Note: the PDK is modified. The flow below ran on IHP SG13G2 with a modified .lib file, in which the cells' delays, pin capacitances and power were randomly rescaled. The results are therefore not those of the original IHP SG13G2. The other PDK files (.lef, .gds, wire RC) are unchanged.

[config.mk]
export PLATFORM = ihp-sg13g2
export DESIGN_NAME = display_manager_gen
export DESIGN_NICKNAME = d
export VERILOG_FILES = /design/src/rtl/display_manager_gen.sv
export SDC_FILE = /design/constraint.sdc
export NUM_CORES = 1
export LEC_CHECK = 0
export BUFFER_PORTS_ARGS = -buffer_cell sg13g2_buf_1
export CAP_MARGIN = 25
export CORE_ASPECT_RATIO = 1.5
export CORE_MARGIN = 18
export CORE_UTILIZATION = 58
export CTS_BUF_LIST = sg13g2_buf_16
export CTS_CLUSTER_DIAMETER = 80
export DETAILED_ROUTE_END_ITERATION = 7
export GPL_ROUTABILITY_DRIVEN = 0
export LIB_FILES = /design/modified/sg13g2_stdcell_typ_1p20V_25C.lib
export PLACE_DENSITY_LB_ADDON = 0.08
export SYNTH_ARGS = -nofsm -noshare
export SYNTH_HDL_FRONTEND = slang
export SYNTH_SLANG_ARGS = --single-unit
[constraint.sdc]
create_clock -name clock -period 3.6 [get_ports clock]
set_clock_uncertainty 0.1 [all_clocks]
set_input_delay 0.36 -clock clock [delete_from_list [all_inputs] [get_ports clock]]
set_output_delay 0.36 -clock clock [all_outputs]
set_load 0.005 [all_outputs]
[src/rtl/display_manager_gen.sv]
// Display page generator for the Bulls & Cows game: turns the FSM state and the
// game data into NUM_DIGITS registered display codes (slot 1 is the rightmost).
module display_manager_gen #(
  parameter int unsigned NUM_DIGITS   = 8,
  parameter int unsigned CODE_W       = 6,
  parameter int unsigned ENTRY_DIGITS = 4,
  parameter int unsigned BLINK_DIV    = 25000000,
  localparam int unsigned CNT_W       = $clog2(ENTRY_DIGITS + 1)
) (
  input  logic                         clock,
  input  logic                         reset,
  input  logic                         confirm,
  input  logic [2:0]                   current_state,
  input  logic [4*ENTRY_DIGITS-1:0]    entry_digits,
  input  logic [CNT_W-1:0]             bulls,
  input  logic [CNT_W-1:0]             cows,
  output logic [NUM_DIGITS*CODE_W-1:0] d
);

  localparam logic [2:0] ST_IDLE      = 3'd0;
  localparam logic [2:0] ST_SECRET_J1 = 3'd1;
  localparam logic [2:0] ST_SECRET_J2 = 3'd2;
  localparam logic [2:0] ST_GUESS_J1  = 3'd3;
  localparam logic [2:0] ST_GUESS_J2  = 3'd4;
  localparam logic [2:0] ST_WIN_J1    = 3'd5;
  localparam logic [2:0] ST_WIN_J2    = 3'd6;
  localparam logic [2:0] ST_RESULT    = 3'd7;

  localparam logic [CODE_W-1:0] CODE_BLANK = CODE_W'(6'h23);
  localparam logic [CODE_W-1:0] CODE_DASH  = CODE_W'(6'h3F);
  localparam logic [CODE_W-1:0] CODE_J     = CODE_W'(6'h37);
  localparam logic [CODE_W-1:0] CODE_B     = CODE_W'(6'h2B);
  localparam logic [CODE_W-1:0] CODE_C     = CODE_W'(6'h2F);

  localparam int unsigned BLINK_W = (BLINK_DIV > 1) ? $clog2(BLINK_DIV) : 1;
  localparam logic [BLINK_W-1:0] BLINK_LAST = BLINK_W'(BLINK_DIV - 1);

  function automatic logic [CODE_W-1:0] digit_code(input logic [3:0] v);
    if (v > 4'd9) return CODE_DASH;
    return CODE_W'(v);
  endfunction

  function automatic logic [CODE_W-1:0] count_code(input logic [CNT_W-1:0] v);
    if (32'(v) > 32'd9) return CODE_DASH;
    return CODE_W'(v);
  endfunction

  logic                                   confirm_prev_q;
  logic [2:0]                             prev_state_q;
  logic                                   mask_q, mask_d;
  logic [1:0]                             last_player_q, last_player_d;
  logic [BLINK_W-1:0]                     blink_cnt_q, blink_cnt_d;
  logic                                   visible_q, visible_d;
  logic [NUM_DIGITS-1:0][CODE_W-1:0]      d_q, d_d;
  logic [ENTRY_DIGITS-1:0][CODE_W-1:0]    entry_code;

  logic tick, entry, is_secret, is_guess, is_win;
  logic [CODE_W-1:0] player_code;

  assign tick      = confirm & ~confirm_prev_q;
  assign entry     = current_state != prev_state_q;
  assign is_secret = (current_state == ST_SECRET_J1) || (current_state == ST_SECRET_J2);
  assign is_guess  = (current_state == ST_GUESS_J1)  || (current_state == ST_GUESS_J2);
  assign is_win    = (current_state == ST_WIN_J1)    || (current_state == ST_WIN_J2);
  assign player_code = ((current_state == ST_SECRET_J1) || (current_state == ST_GUESS_J1) ||
                        (current_state == ST_WIN_J1)) ? CODE_W'(1) : CODE_W'(2);

  // NOTE: every always_comb output gets a default first so no path leaves it unassigned (no latches).
  always_comb begin
    mask_d        = mask_q;
    last_player_d = last_player_q;
    blink_cnt_d   = blink_cnt_q;
    visible_d     = visible_q;

    // State entry re-arms the mask even if a confirm edge lands in the same cycle.
    if (is_secret) begin
      if (entry)     mask_d = 1'b1;
      else if (tick) mask_d = ~mask_q;
    end

    if (current_state == ST_GUESS_J1)      last_player_d = 2'd1;
    else if (current_state == ST_GUESS_J2) last_player_d = 2'd2;

    if (entry) begin
      blink_cnt_d = '0;
      visible_d   = 1'b1;
    end else if (is_win) begin
      if (blink_cnt_q == BLINK_LAST) begin
        blink_cnt_d = '0;
        visible_d   = ~visible_q;
      end else begin
        blink_cnt_d = blink_cnt_q + 1'b1;
      end
    end
  end

  always_comb begin
    for (int i = 0; i < ENTRY_DIGITS; i++) begin
      entry_code[i] = digit_code(entry_digits[4*i +: 4]);
    end

    d_d = {NUM_DIGITS{CODE_BLANK}};
    if (is_secret || is_guess || (is_win && visible_q)) begin
      d_d[NUM_DIGITS-1] = CODE_J;
      d_d[NUM_DIGITS-2] = player_code;
      for (int i = 0; i < ENTRY_DIGITS; i++) begin
        d_d[i] = (is_secret && mask_q) ? CODE_DASH : entry_code[i];
      end
    end else if (current_state == ST_RESULT) begin
      d_d[NUM_DIGITS-1] = CODE_J;
      d_d[NUM_DIGITS-2] = CODE_W'(last_player_q);
      d_d[3]            = CODE_B;
      d_d[2]            = count_code(bulls);
      d_d[1]            = CODE_C;
      d_d[0]            = count_code(cows);
    end
  end

  // NOTE: sequential state uses non-blocking assignments so all registers update from the same pre-edge values.
  always_ff @(posedge clock) begin
    if (reset) begin
      confirm_prev_q <= 1'b0;
      prev_state_q   <= ST_IDLE;
      mask_q         <= 1'b1;
      last_player_q  <= 2'd1;
      blink_cnt_q    <= '0;
      visible_q      <= 1'b1;
      d_q            <= {NUM_DIGITS{CODE_BLANK}};
    end else begin
      confirm_prev_q <= confirm;
      prev_state_q   <= current_state;
      mask_q         <= mask_d;
      last_player_q  <= last_player_d;
      blink_cnt_q    <= blink_cnt_d;
      visible_q      <= visible_d;
      d_q            <= d_d;
    end
  end

  assign d = d_q;

endmodule
[ihp-sg13g2_excerpts/config.mk]
# Some lines of ihp-sg13g2/config.mk
# A value set with ?= is a default, which the design's own settings replace.
export DONT_USE_CELLS += \
sg13g2_lgcp_1 \
sg13g2_sighold \
sg13g2_slgcp_1 \
sg13g2_dfrbp_2
export IO_PLACER_V ?= Metal2
export IO_PLACER_H ?= Metal3
export MIN_ROUTING_LAYER    ?= Metal2
export MAX_ROUTING_LAYER    ?= Metal5
[ihp-sg13g2_excerpts/tech.lef]
# Some lines of ihp-sg13g2/lef/sg13g2_tech.lef
LAYER Metal1
  TYPE ROUTING ;
  DIRECTION HORIZONTAL ;
  PITCH 0.42 ;
  WIDTH 0.16 ;
END Metal1
LAYER Metal2
  TYPE ROUTING ;
  DIRECTION VERTICAL ;
  PITCH 0.48 ;
  WIDTH 0.20 ;
END Metal2
LAYER Metal3
  TYPE ROUTING ;
  DIRECTION HORIZONTAL ;
  PITCH 0.42 ;
  WIDTH 0.20 ;
END Metal3
LAYER Metal4
  TYPE ROUTING ;
  DIRECTION VERTICAL ;
  PITCH 0.48 ;
  WIDTH 0.20 ;
END Metal4
LAYER Metal5
  TYPE ROUTING ;
  DIRECTION HORIZONTAL ;
  PITCH 0.42 ;
  WIDTH 0.20 ;
END Metal5
# Some lines of ihp-sg13g2/lef/sg13g2_stdcell.lef
SITE CoreSite
  CLASS CORE ;
  SIZE 0.48 BY 3.78 ;
END CoreSite
[ihp-sg13g2_excerpts/setRC.tcl]
# Some lines of ihp-sg13g2/setRC.tcl
# Resistance in kohm and capacitance in pF, per um of wire. Final timing uses extracted values instead.
set_layer_rc -layer Metal2 -resistance 2.53519E-03 -capacitance 1.69121E-04
set_layer_rc -layer Metal3 -resistance 1.54329E-03 -capacitance 1.82832E-04
set_layer_rc -layer Metal4 -resistance 6.31424E-04 -capacitance 1.66454E-04
set_layer_rc -layer Metal5 -resistance 6.84051E-04 -capacitance 8.57431E-05
set_wire_rc -signal -resistance 2.07259E-03 -capacitance 1.73072E-04
set_wire_rc -clock -resistance 2.48603E-03 -capacitance 1.44812E-04
[ihp-sg13g2_excerpts/modified/cells.lib]
/* modified .lib: these are not the original PDK's values */
/* An excerpt, not the whole library; the values are the modified ones that the flow read. Cells:
   for some kinds of gate, the type with the most instances after synthesis. Some cells of the worst
   setup path after synthesis are included. Some of that path's arcs have their delay table, with
   only the index points near the path's slews and loads. Of an arc's conditions, only those that
   set its delay on the path are kept. The other tables are samples, cut to their first index
   points. Everything else is left out. */
/* /design/modified/sg13g2_stdcell_typ_1p20V_25C.lib (modified) */
library (sg13g2_stdcell_typ_1p20V_25C) {
  delay_model : table_lookup;
  capacitive_load_unit (1,pf);
  leakage_power_unit : "1pW";
  time_unit : "1ns";
  voltage_unit : "1V";
  nom_voltage : 1.2;
  power_lut_template (POWER_7x7ds1) {
    variable_1 : input_transition_time;
    variable_2 : total_output_net_capacitance;
  }
  lu_table_template (TIMING_DELAY_7x7ds1) {
    variable_1 : input_net_transition;
    variable_2 : total_output_net_capacitance;
  }
  power_lut_template (passive_POWER_7x1ds1) {
    variable_1 : input_transition_time;
  }
  cell (sg13g2_a21oi_1) {
    area : 9.072;
    cell_leakage_power : 167.136;
    pin (Y) {
      direction : "output";
      function : "!((A1*A2)+B1)";
      timing () {
        related_pin : "A1";
        timing_sense : negative_unate;
        timing_type : combinational;
        cell_rise (TIMING_DELAY_7x7ds1) {
          index_1 ("0.0186, 0.0966, 0.174");
          index_2 ("0.001, 0.0234, 0.039");
          values ( \
            "0.0445647, 0.169768, 0.255299", \
            "0.0690154, 0.200604, 0.286538", \
            "0.0823998, 0.226529, 0.313557" \
          );
        }
      }
    }
    pin (A1) {
      direction : "input";
      capacitance : 0.0039181;
    }
    pin (A2) {
      direction : "input";
      capacitance : 0.00396434;
    }
    pin (B1) {
      direction : "input";
      capacitance : 0.00374178;
    }
  }
  cell (sg13g2_and2_1) {
    area : 9.072;
    cell_leakage_power : 140.362;
    pin (X) {
      direction : "output";
      function : "(A*B)";
      timing () {
        related_pin : "A";
        timing_sense : positive_unate;
        timing_type : combinational;
        cell_rise (TIMING_DELAY_7x7ds1) {
          index_1 ("0.0186, 0.0966, 0.174");
          index_2 ("0.001, 0.0234");
          values ( \
            "0.0649715, 0.13238", \
            "0.0965175, 0.16488", \
            "0.117219, 0.186391" \
          );
        }
      }
    }
    pin (A) {
      direction : "input";
      capacitance : 0.00320363;
    }
    pin (B) {
      direction : "input";
      capacitance : 0.00319551;
    }
  }
  cell (sg13g2_buf_1) {
    area : 7.2576;
    cell_leakage_power : 87.1504;
    pin (X) {
      direction : "output";
      function : "A";
    }
    pin (A) {
      direction : "input";
      capacitance : 0.0024671;
    }
  }
  cell (sg13g2_buf_8) {
    area : 23.5872;
    pin (X) {
      direction : "output";
      function : "A";
      timing () {
        related_pin : "A";
        timing_sense : positive_unate;
        timing_type : combinational;
        cell_rise (TIMING_DELAY_7x7ds1) {
          index_1 ("0.0186, 0.0966, 0.174");
          index_2 ("0.001, 0.1872, 0.312");
          values ( \
            "0.0407854, 0.093959, 0.125982", \
            "0.0683853, 0.122417, 0.154331", \
            "0.0863415, 0.141807, 0.173652" \
          );
        }
      }
    }
    pin (A) {
      direction : "input";
      capacitance : 0.0093367;
    }
  }
  cell (sg13g2_dfrbpq_1) {
    area : 48.9888;
    cell_leakage_power : 398.202;
    pin (Q) {
      direction : "output";
      function : "IQ";
      timing () {
        related_pin : "CLK";
        timing_sense : non_unate;
        timing_type : rising_edge;
        cell_rise (TIMING_DELAY_7x7ds1) {
          index_1 ("0.0186, 0.0966");
          index_2 ("0.001, 0.0234, 0.039");
          values ( \
            "0.142244, 0.201616, 0.241034", \
            "0.176434, 0.236329, 0.275852" \
          );
        }
      }
    }
    pin (CLK) {
      direction : "input";
      capacitance : 0.00415452;
      internal_power () {
        rise_power (passive_POWER_7x1ds1) {
          index_1 ("0.0186, 0.0966, 0.174");
          values ( \
            "0.0106049, 0.0102341, 0.0102594" \
          );
        }
      }
    }
    pin (D) {
      direction : "input";
      capacitance : 0.00212943;
    }
    pin (RESET_B) {
      direction : "input";
      capacitance : 0.00762999;
    }
    ff (IQ,IQN) {
      clear : "RESET_B'";
      clocked_on : "CLK";
      next_state : "D";
    }
  }
  cell (sg13g2_inv_1) {
    area : 5.4432;
    cell_leakage_power : 80.0141;
    pin (Y) {
      direction : "output";
      function : "!(A)";
      timing () {
        related_pin : "A";
        timing_sense : negative_unate;
        timing_type : combinational;
        cell_rise (TIMING_DELAY_7x7ds1) {
          index_1 ("0.0186, 0.0966");
          index_2 ("0.001, 0.0234, 0.039");
          values ( \
            "0.0133671, 0.055183, 0.0832891", \
            "0.0258917, 0.0827964, 0.112022" \
          );
        }
      }
    }
    pin (A) {
      direction : "input";
      capacitance : 0.00378503;
    }
  }
  cell (sg13g2_nand2_1) {
    area : 7.2576;
    cell_leakage_power : 70.6837;
    pin (Y) {
      direction : "output";
      function : "!(A*B)";
    }
    pin (A) {
      direction : "input";
      capacitance : 0.00317452;
    }
    pin (B) {
      direction : "input";
      capacitance : 0.00327593;
    }
  }
  cell (sg13g2_nand4_1) {
    area : 10.8864;
    pin (Y) {
      direction : "output";
      function : "!(A*B*C*D)";
      timing () {
        related_pin : "A";
        timing_sense : negative_unate;
        timing_type : combinational;
        cell_fall (TIMING_DELAY_7x7ds1) {
          index_1 ("0.174, 0.3294");
          index_2 ("0.001, 0.0234");
          values ( \
            "0.108822, 0.323937", \
            "0.13703, 0.388222" \
          );
        }
      }
    }
    pin (A) {
      direction : "input";
      capacitance : 0.00315813;
    }
    pin (B) {
      direction : "input";
      capacitance : 0.00331137;
    }
    pin (C) {
      direction : "input";
      capacitance : 0.00333198;
    }
    pin (D) {
      direction : "input";
      capacitance : 0.00329927;
    }
  }
  cell (sg13g2_nor2_1) {
    area : 7.2576;
    cell_leakage_power : 106.971;
    pin (Y) {
      direction : "output";
      function : "!(A+B)";
      timing () {
        related_pin : "B";
        timing_sense : negative_unate;
        timing_type : combinational;
        cell_fall (TIMING_DELAY_7x7ds1) {
          index_1 ("0.0186, 0.0966");
          index_2 ("0.001, 0.0234, 0.039");
          values ( \
            "0.0184285, 0.0619421, 0.0908972", \
            "0.0362851, 0.100616, 0.13204" \
          );
        }
      }
      internal_power () {
        related_pin : "B";
        rise_power (POWER_7x7ds1) {
          index_1 ("0.0186, 0.0966");
          index_2 ("0.001, 0.0234, 0.039");
          values ( \
            "0.00322055, 0.00382292, 0.00382653", \
            "0.00310027, 0.00345773, 0.00350893" \
          );
        }
      }
    }
    pin (A) {
      direction : "input";
      capacitance : 0.00346638;
    }
    pin (B) {
      direction : "input";
      capacitance : 0.00332773;
    }
  }
  cell (sg13g2_nor4_2) {
    area : 21.7728;
    pin (Y) {
      direction : "output";
      function : "!(A+B+C+D)";
      timing () {
        related_pin : "C";
        timing_sense : negative_unate;
        timing_type : combinational;
        cell_rise (TIMING_DELAY_7x7ds1) {
          index_1 ("0.0966, 0.174, 0.3294");
          index_2 ("0.001, 0.0468, 0.078");
          values ( \
            "0.0967386, 0.329808, 0.485208", \
            "0.110107, 0.35021, 0.505811", \
            "0.129282, 0.39155, 0.548612" \
          );
        }
      }
    }
    pin (A) {
      direction : "input";
      capacitance : 0.00656512;
    }
    pin (B) {
      direction : "input";
      capacitance : 0.00651756;
    }
    pin (C) {
      direction : "input";
      capacitance : 0.00646615;
    }
    pin (D) {
      direction : "input";
      capacitance : 0.00630873;
    }
  }
  cell (sg13g2_o21ai_1) {
    area : 9.072;
    cell_leakage_power : 173.497;
    pin (Y) {
      direction : "output";
      function : "!((A1+A2)*B1)";
      timing () {
        related_pin : "A1";
        timing_sense : negative_unate;
        timing_type : combinational;
        cell_rise (TIMING_DELAY_7x7ds1) {
          index_1 ("0.0186, 0.0966");
          index_2 ("0.001, 0.0234, 0.039");
          values ( \
            "0.0441154, 0.147594, 0.218449", \
            "0.0629299, 0.168981, 0.240024" \
          );
        }
      }
    }
    pin (A1) {
      direction : "input";
      capacitance : 0.0043493;
    }
    pin (A2) {
      direction : "input";
      capacitance : 0.00430937;
    }
    pin (B1) {
      direction : "input";
      capacitance : 0.00414042;
    }
  }
  cell (sg13g2_or2_1) {
    area : 9.072;
    cell_leakage_power : 110.299;
    pin (X) {
      direction : "output";
      function : "(A+B)";
      timing () {
        related_pin : "A";
        timing_sense : positive_unate;
        timing_type : combinational;
        cell_rise (TIMING_DELAY_7x7ds1) {
          index_1 ("0.0186, 0.0966");
          index_2 ("0.001, 0.0234");
          values ( \
            "0.0366384, 0.0795216", \
            "0.0607948, 0.104018" \
          );
        }
      }
    }
    pin (A) {
      direction : "input";
      capacitance : 0.00269094;
    }
    pin (B) {
      direction : "input";
      capacitance : 0.00250386;
    }
  }
  cell (sg13g2_tiehi) {
    area : 7.2576;
    cell_leakage_power : 73.7439;
    pin (L_HI) {
      direction : "output";
      function : "1";
    }
  }
  cell (sg13g2_xnor2_1) {
    area : 14.5152;
    pin (Y) {
      direction : "output";
      function : "!(A^B)";
      timing () {
        related_pin : "B";
        timing_sense : positive_unate;
        timing_type : combinational;
        when : "A";
        cell_rise (TIMING_DELAY_7x7ds1) {
          index_1 ("0.0966, 0.174");
          index_2 ("0.001, 0.0234");
          values ( \
            "0.0983244, 0.165289", \
            "0.119245, 0.187086" \
          );
        }
      }
    }
    pin (A) {
      direction : "input";
      capacitance : 0.00618397;
    }
    pin (B) {
      direction : "input";
      capacitance : 0.00559714;
    }
  }
  cell (sg13g2_xor2_1) {
    area : 14.5152;
    cell_leakage_power : 201.451;
    pin (X) {
      direction : "output";
      function : "(A^B)";
      timing () {
        related_pin : "A";
        timing_sense : positive_unate;
        timing_type : combinational;
        when : "!B";
        cell_rise (TIMING_DELAY_7x7ds1) {
          index_1 ("0.0186, 0.0966, 0.174");
          index_2 ("0.001, 0.0234, 0.039");
          values ( \
            "0.0703987, 0.201527, 0.290169", \
            "0.106528, 0.236992, 0.325854", \
            "0.13094, 0.260785, 0.349472" \
          );
        }
      }
      internal_power () {
        related_pin : "B";
        rise_power (POWER_7x7ds1) {
          index_1 ("0.0186, 0.0966");
          index_2 ("0.001, 0.0234");
          values ( \
            "0.0100933, 0.00949858", \
            "0.00910347, 0.00902462" \
          );
        }
      }
    }
    pin (A) {
      direction : "input";
      capacitance : 0.0063198;
    }
    pin (B) {
      direction : "input";
      capacitance : 0.00564917;
    }
  }
}
Results with the modified .lib:
Use of the excerpt's cells after synthesis
Instances and area: dfrbpq_1 (count 61, area of all instances 2988.3 um^2); nor2_1 (count 34, area of all instances 246.8 um^2); buf_1 (count 30, area of all instances 217.7 um^2); nand2_1 (count 26, area of all instances 188.7 um^2); a21oi_1 (count 23, area of all instances 208.7 um^2); xor2_1 (count 19, area of all instances 275.8 um^2); nand4_1 (count 18, area of all instances 196.0 um^2); o21ai_1 (count 17, area of all instances 154.2 um^2); inv_1 (count 12, area of all instances 65.3 um^2); and2_1 (count 8, area of all instances 72.6 um^2); xnor2_1 (count 7, area of all instances 101.6 um^2); or2_1 (count 6, area of all instances 54.4 um^2); buf_8 (count 1, area of all instances 23.6 um^2); nor4_2 (count 1, area of all instances 21.8 um^2); tiehi (count 1, area of all instances 7.3 um^2); types not in the excerpt (14) (count 48, area of all instances 508.0 um^2); all cells (count 312, area of all instances 5330.7 um^2).

Slew, load and delay along the worst setup path after synthesis
No wires, ideal clock.

Path kind: input to register. Arrival at the input port: 0.3600 ns.

Arc by arc: buf_8 (timing arc A -> X, edge in and out rise -> rise, slew at the input 0.0000 ns, fanout 6, load capacitance 0.0253 pF, cell delay 0.0411 ns, arrival at the output 0.4011 ns); xor2_1 (timing arc A -> X, edge in and out rise -> rise, slew at the input 0.0184 ns, fanout 8, load capacitance 0.0264 pF, cell delay 0.2182 ns, arrival at the output 0.6194 ns); nand4_1 (timing arc A -> Y, edge in and out rise -> fall, slew at the input 0.2379 ns, fanout 6, load capacitance 0.0230 pF, cell delay 0.3463 ns, arrival at the output 0.9657 ns); nor4_2 (timing arc C -> Y, edge in and out fall -> rise, slew at the input 0.3218 ns, fanout 1, load capacitance 0.0056 pF, cell delay 0.1547 ns, arrival at the output 1.1204 ns); xnor2_1 (timing arc B -> Y, edge in and out rise -> rise, slew at the input 0.1206 ns, fanout 1, load capacitance 0.0034 pF, cell delay 0.1120 ns, arrival at the output 1.2324 ns); nor2_1 (timing arc B -> Y, edge in and out rise -> fall, slew at the input 0.0734 ns, fanout 1, load capacitance 0.0021 pF, cell delay 0.0340 ns, arrival at the output 1.2664 ns).

Arrival: 1.2664 ns. Required time: 3.3898 ns. Slack: 2.1234 ns.

Results with the modified .lib:
==> out/results.tsv <==
stage	metric	value	unit
run_status	run status	complete, but fails checks	
run_status	failing checks	max-fanout violations	
synthesis	Post-Syn Area per Cell	17.1	um2
detailed_routing	DRC	0	
detailed_routing	DRT Metal2 WL	6.22	mm
final_layout	# diodes	0	
detailed_routing	Pre-Repair DR Iteration Count	4	
detailed_routing	drt total wl	9.72	mm
cts	clock slew at reported path FFs	20	ps
synthesis	Mapped Cells	312	
synthesis	Post-Syn Area	5330	um2
sta	final hold vios	0	
detailed_routing	remaining antenna violation count after routing	0	
final_layout	share of layout cells above drive strength 1	0.0428	
pwr	Power Total	0.00198	W
critical_path	WS Path Type	in2reg	
synthesis	area share of and/or/nand/nor cells after synthesis	0.226	
global_route	total global routing overflow	0	
sta	fmax	613	MHz
synthesis	FF+latch count, synth	61	
synthesis	Synth Warn #	1	
critical_path	CP required	3540	ps
final_layout	area delta synth->final	29.7	%
sta	pins over their fanout limit	1	
final_layout	fin nets	471	
cts	Clock Latency Late Sink	160	ps
pwr	Power Density	286	nW/um2
sta	unrepaired setup endpoints after global routing	no	
synthesis	Top FF cell, synth	dfrbpq_1	
synthesis	Compound-Gate Fraction of Synth Area	0.0803	
cts	root buf cell	buf_16	
placement	DP Area	6130	um2
critical_path	Critical Path Sink Type	register	
worst_hold_path	Hold/Removal Path Class	reg2reg	
detailed_routing	initial detailed-routing violation count	143	
global_route	initial antenna violation count	0	
detailed_routing	vias	2312	
floorplanning	Std-Cell Core Area	8820	um2
floorplanning	Die Ht	153	um
sta	Final Max Tran Viols	0	
cts	H-tree levels	4	
pwr	Max VDD drop	2580	uV
floorplanning	Die X	114	um
floorplanning	Initial Util	0.605	
floorplanning	DIE AREA	17500	um2
floorplanning	Well Taps	0	
synthesis	Seq/Total Area, Yosys	0.561	
cts	post_cts resized	0	
cts	Setup Fix Bufs, Post-CTS	0	
synthesis	main combinational cell family by area after synthesis	simple AND/OR/NAND/NOR gates	
global_route	Total GRT Usage	0.0807	
cts	CTS Buf Count	17	
critical_path	CP max FO	8	
floorplanning	I/O Pins	76	
detailed_routing	Metal4 wire length	201	um
sta	max_slew headroom	0.827	
synthesis	Synth cell types	29	
detailed_routing	Vias per Instance	5.21	
detailed_routing	Metal3 wire len	3.30	mm
sta	final setup violating endpoints	0	
floorplanning	cell row count	30	
cts	clock sink count	61	
sta	clock period minus worst slack	1630	ps
cts	hold buffer count at CTS	0	
final_layout	design area	6910	um2
global_route	largest net degree at the start of global routing	17	
critical_path	CP arrival	1570	ps
placement	detailed placement HPWL	7.40	mm
job	Max Cap Violations	0	
sta	Final period util	0.453	
global_route	number of global-route vias before repair	2244	
pwr	leakage	177	nW
synthesis	post-synthesis xor/xnor area fraction	0.0708	
detailed_routing	routed length per placed instance	21.9	um
cts	Max Buffers Root-to-Sink	2	
sta	Setup TNS Final	0	ps
placement	IO Port Bufs	56	
critical_path	crit start category	input pin	
global_route	first-pass GRT wire length	15.0	mm
sta	Worst-Margin Slew	435	ps
cts	TritonCTS clock tree	built	
synthesis	post-synthesis mux area share	0	
==> power by group <==
group	internal (W)	switching (W)	total [W]
registers	0.000892	0.00000483	0.000896
clock network	0.000705	0.000284	0.000989
logic	0.0000300	0.0000597	0.0000898
==> layout by cell type, fill, tap and decap left out <==
cell | Yosys | routed
tiehi | 1 | 70
buf_1 | 30 | 66
dfrbpq_1 | 61 | 61
nor2_1 | 34 | 34
nand2_1 | 26 | 26
a21oi_1 | 23 | 23
xor2_1 | 19 | 19
nand4_1 | 18 | 18
o21ai_1 | 17 | 17
buf_16 | 0 | 17
inv_1 | 12 | 15
tielo | 1 | 10
nor2b_1 | 9 | 9
nand3_1 | 9 | 9
and2_1 | 8 | 8
xnor2_1 | 7 | 7
nor3_1 | 6 | 6
or2_1 | 6 | 6
and4_1 | 5 | 5
and3_1 | 4 | 4
a21o_1 | 4 | 4
nand2b_1 | 4 | 4
nor4_1 | 1 | 1
or4_1 | 1 | 1
nand2_2 | 1 | 1
nor4_2 | 1 | 1
a221oi_1 | 1 | 1
or3_1 | 1 | 1
==> sequential cells by signal (all words and copies together) (netlist names) <==
signal / cells
d: 28
blink_cnt_q: 25
prev_state_q: 3
last_player_q: 2
confirm_prev_q: 1
mask_q: 1
visible_q: 1
==> layer usage <==
metal | GRT usage | vias up | share of wire
Metal4 | 0 | 0 | 0.021
Metal1 | - | 1263 | -
Metal2 | 0.240 | 999 | 0.64
Metal3 | 0.0965 | 50 | 0.34
Metal5 | 0 | - | 0
==> cell usage after synthesis (all sizes together), types with 7 or more instances <==
cell / number / area [um2]
dfrbpq: 61 / 2990
nor2: 34 / 247
buf: 32 / 250
nand2: 27 / 200
a21oi: 23 / 209
xor2: 19 / 276
nand4: 18 / 196
o21ai: 17 / 154
inv: 12 / 65.3
nand3: 9 / 81.6
nor2b: 9 / 81.6
and2: 8 / 72.6
xnor2: 7 / 102
==> metrics by stage <==
stage / util / cells / hold WS, ps / setup slack (ps)
floorplan: - / 390 / 137 / 2120
global placement: 0.695 / 424 / 161 / 1840
detailed placement: 0.695 / 424 / 162 / 1810
CTS: 0.784 / 444 / 167 / 1970
global route: 0.784 / 444 / 174 / 1830
finish: 0.784 / 444 / 165 / 1970
==> final cells by class <==
type | count | area (um2)
Clock buffer | 17 | 771
Clock inverter | 3 | 16.3
Fill cell | 357 | 1910
Inverter | 12 | 65.3
Multi-Input combinational cell | 205 | 2010
Sequential cell | 61 | 2990
Tie cell | 80 | 581
Timing Repair Buffer | 66 | 479
==> cells by family after synthesis <==
logic type / after synthesis
AO/OA/AOI/OAI: 45
AND/OR/NAND/NOR: 134
buffers and inverters: 44
XOR/XNOR: 26
flip-flops: 61
other: 2
==> worst max-delay path: stages <==
cell     delay, ps
buf_1          100
xor2_1         290
nand4_1        460
nor3_1         190
xnor2_1        120
nor2_1          40
==> worst paths after layout <==
| kind | startpoint | endpoint | slack, ps | cells past startpoint |
|---|---|---|---|---|
| max | current_state[0] | blink_cnt_q[13]$_SDFFE_PP0P_ | 1970 | 6 |
| min | blink_cnt_q[14]$_SDFFE_PP0P_ | blink_cnt_q[14]$_SDFFE_PP0P_ | 170 | 1 |
| max reg2reg | blink_cnt_q[11]$_SDFFE_PP0P_ | blink_cnt_q[23]$_SDFFE_PP0P_ | 2020 | 5 |
| min reg2reg | blink_cnt_q[14]$_SDFFE_PP0P_ | blink_cnt_q[14]$_SDFFE_PP0P_ | 170 | 1 |
Note: power is estimated with default switching activity, not from simulation.
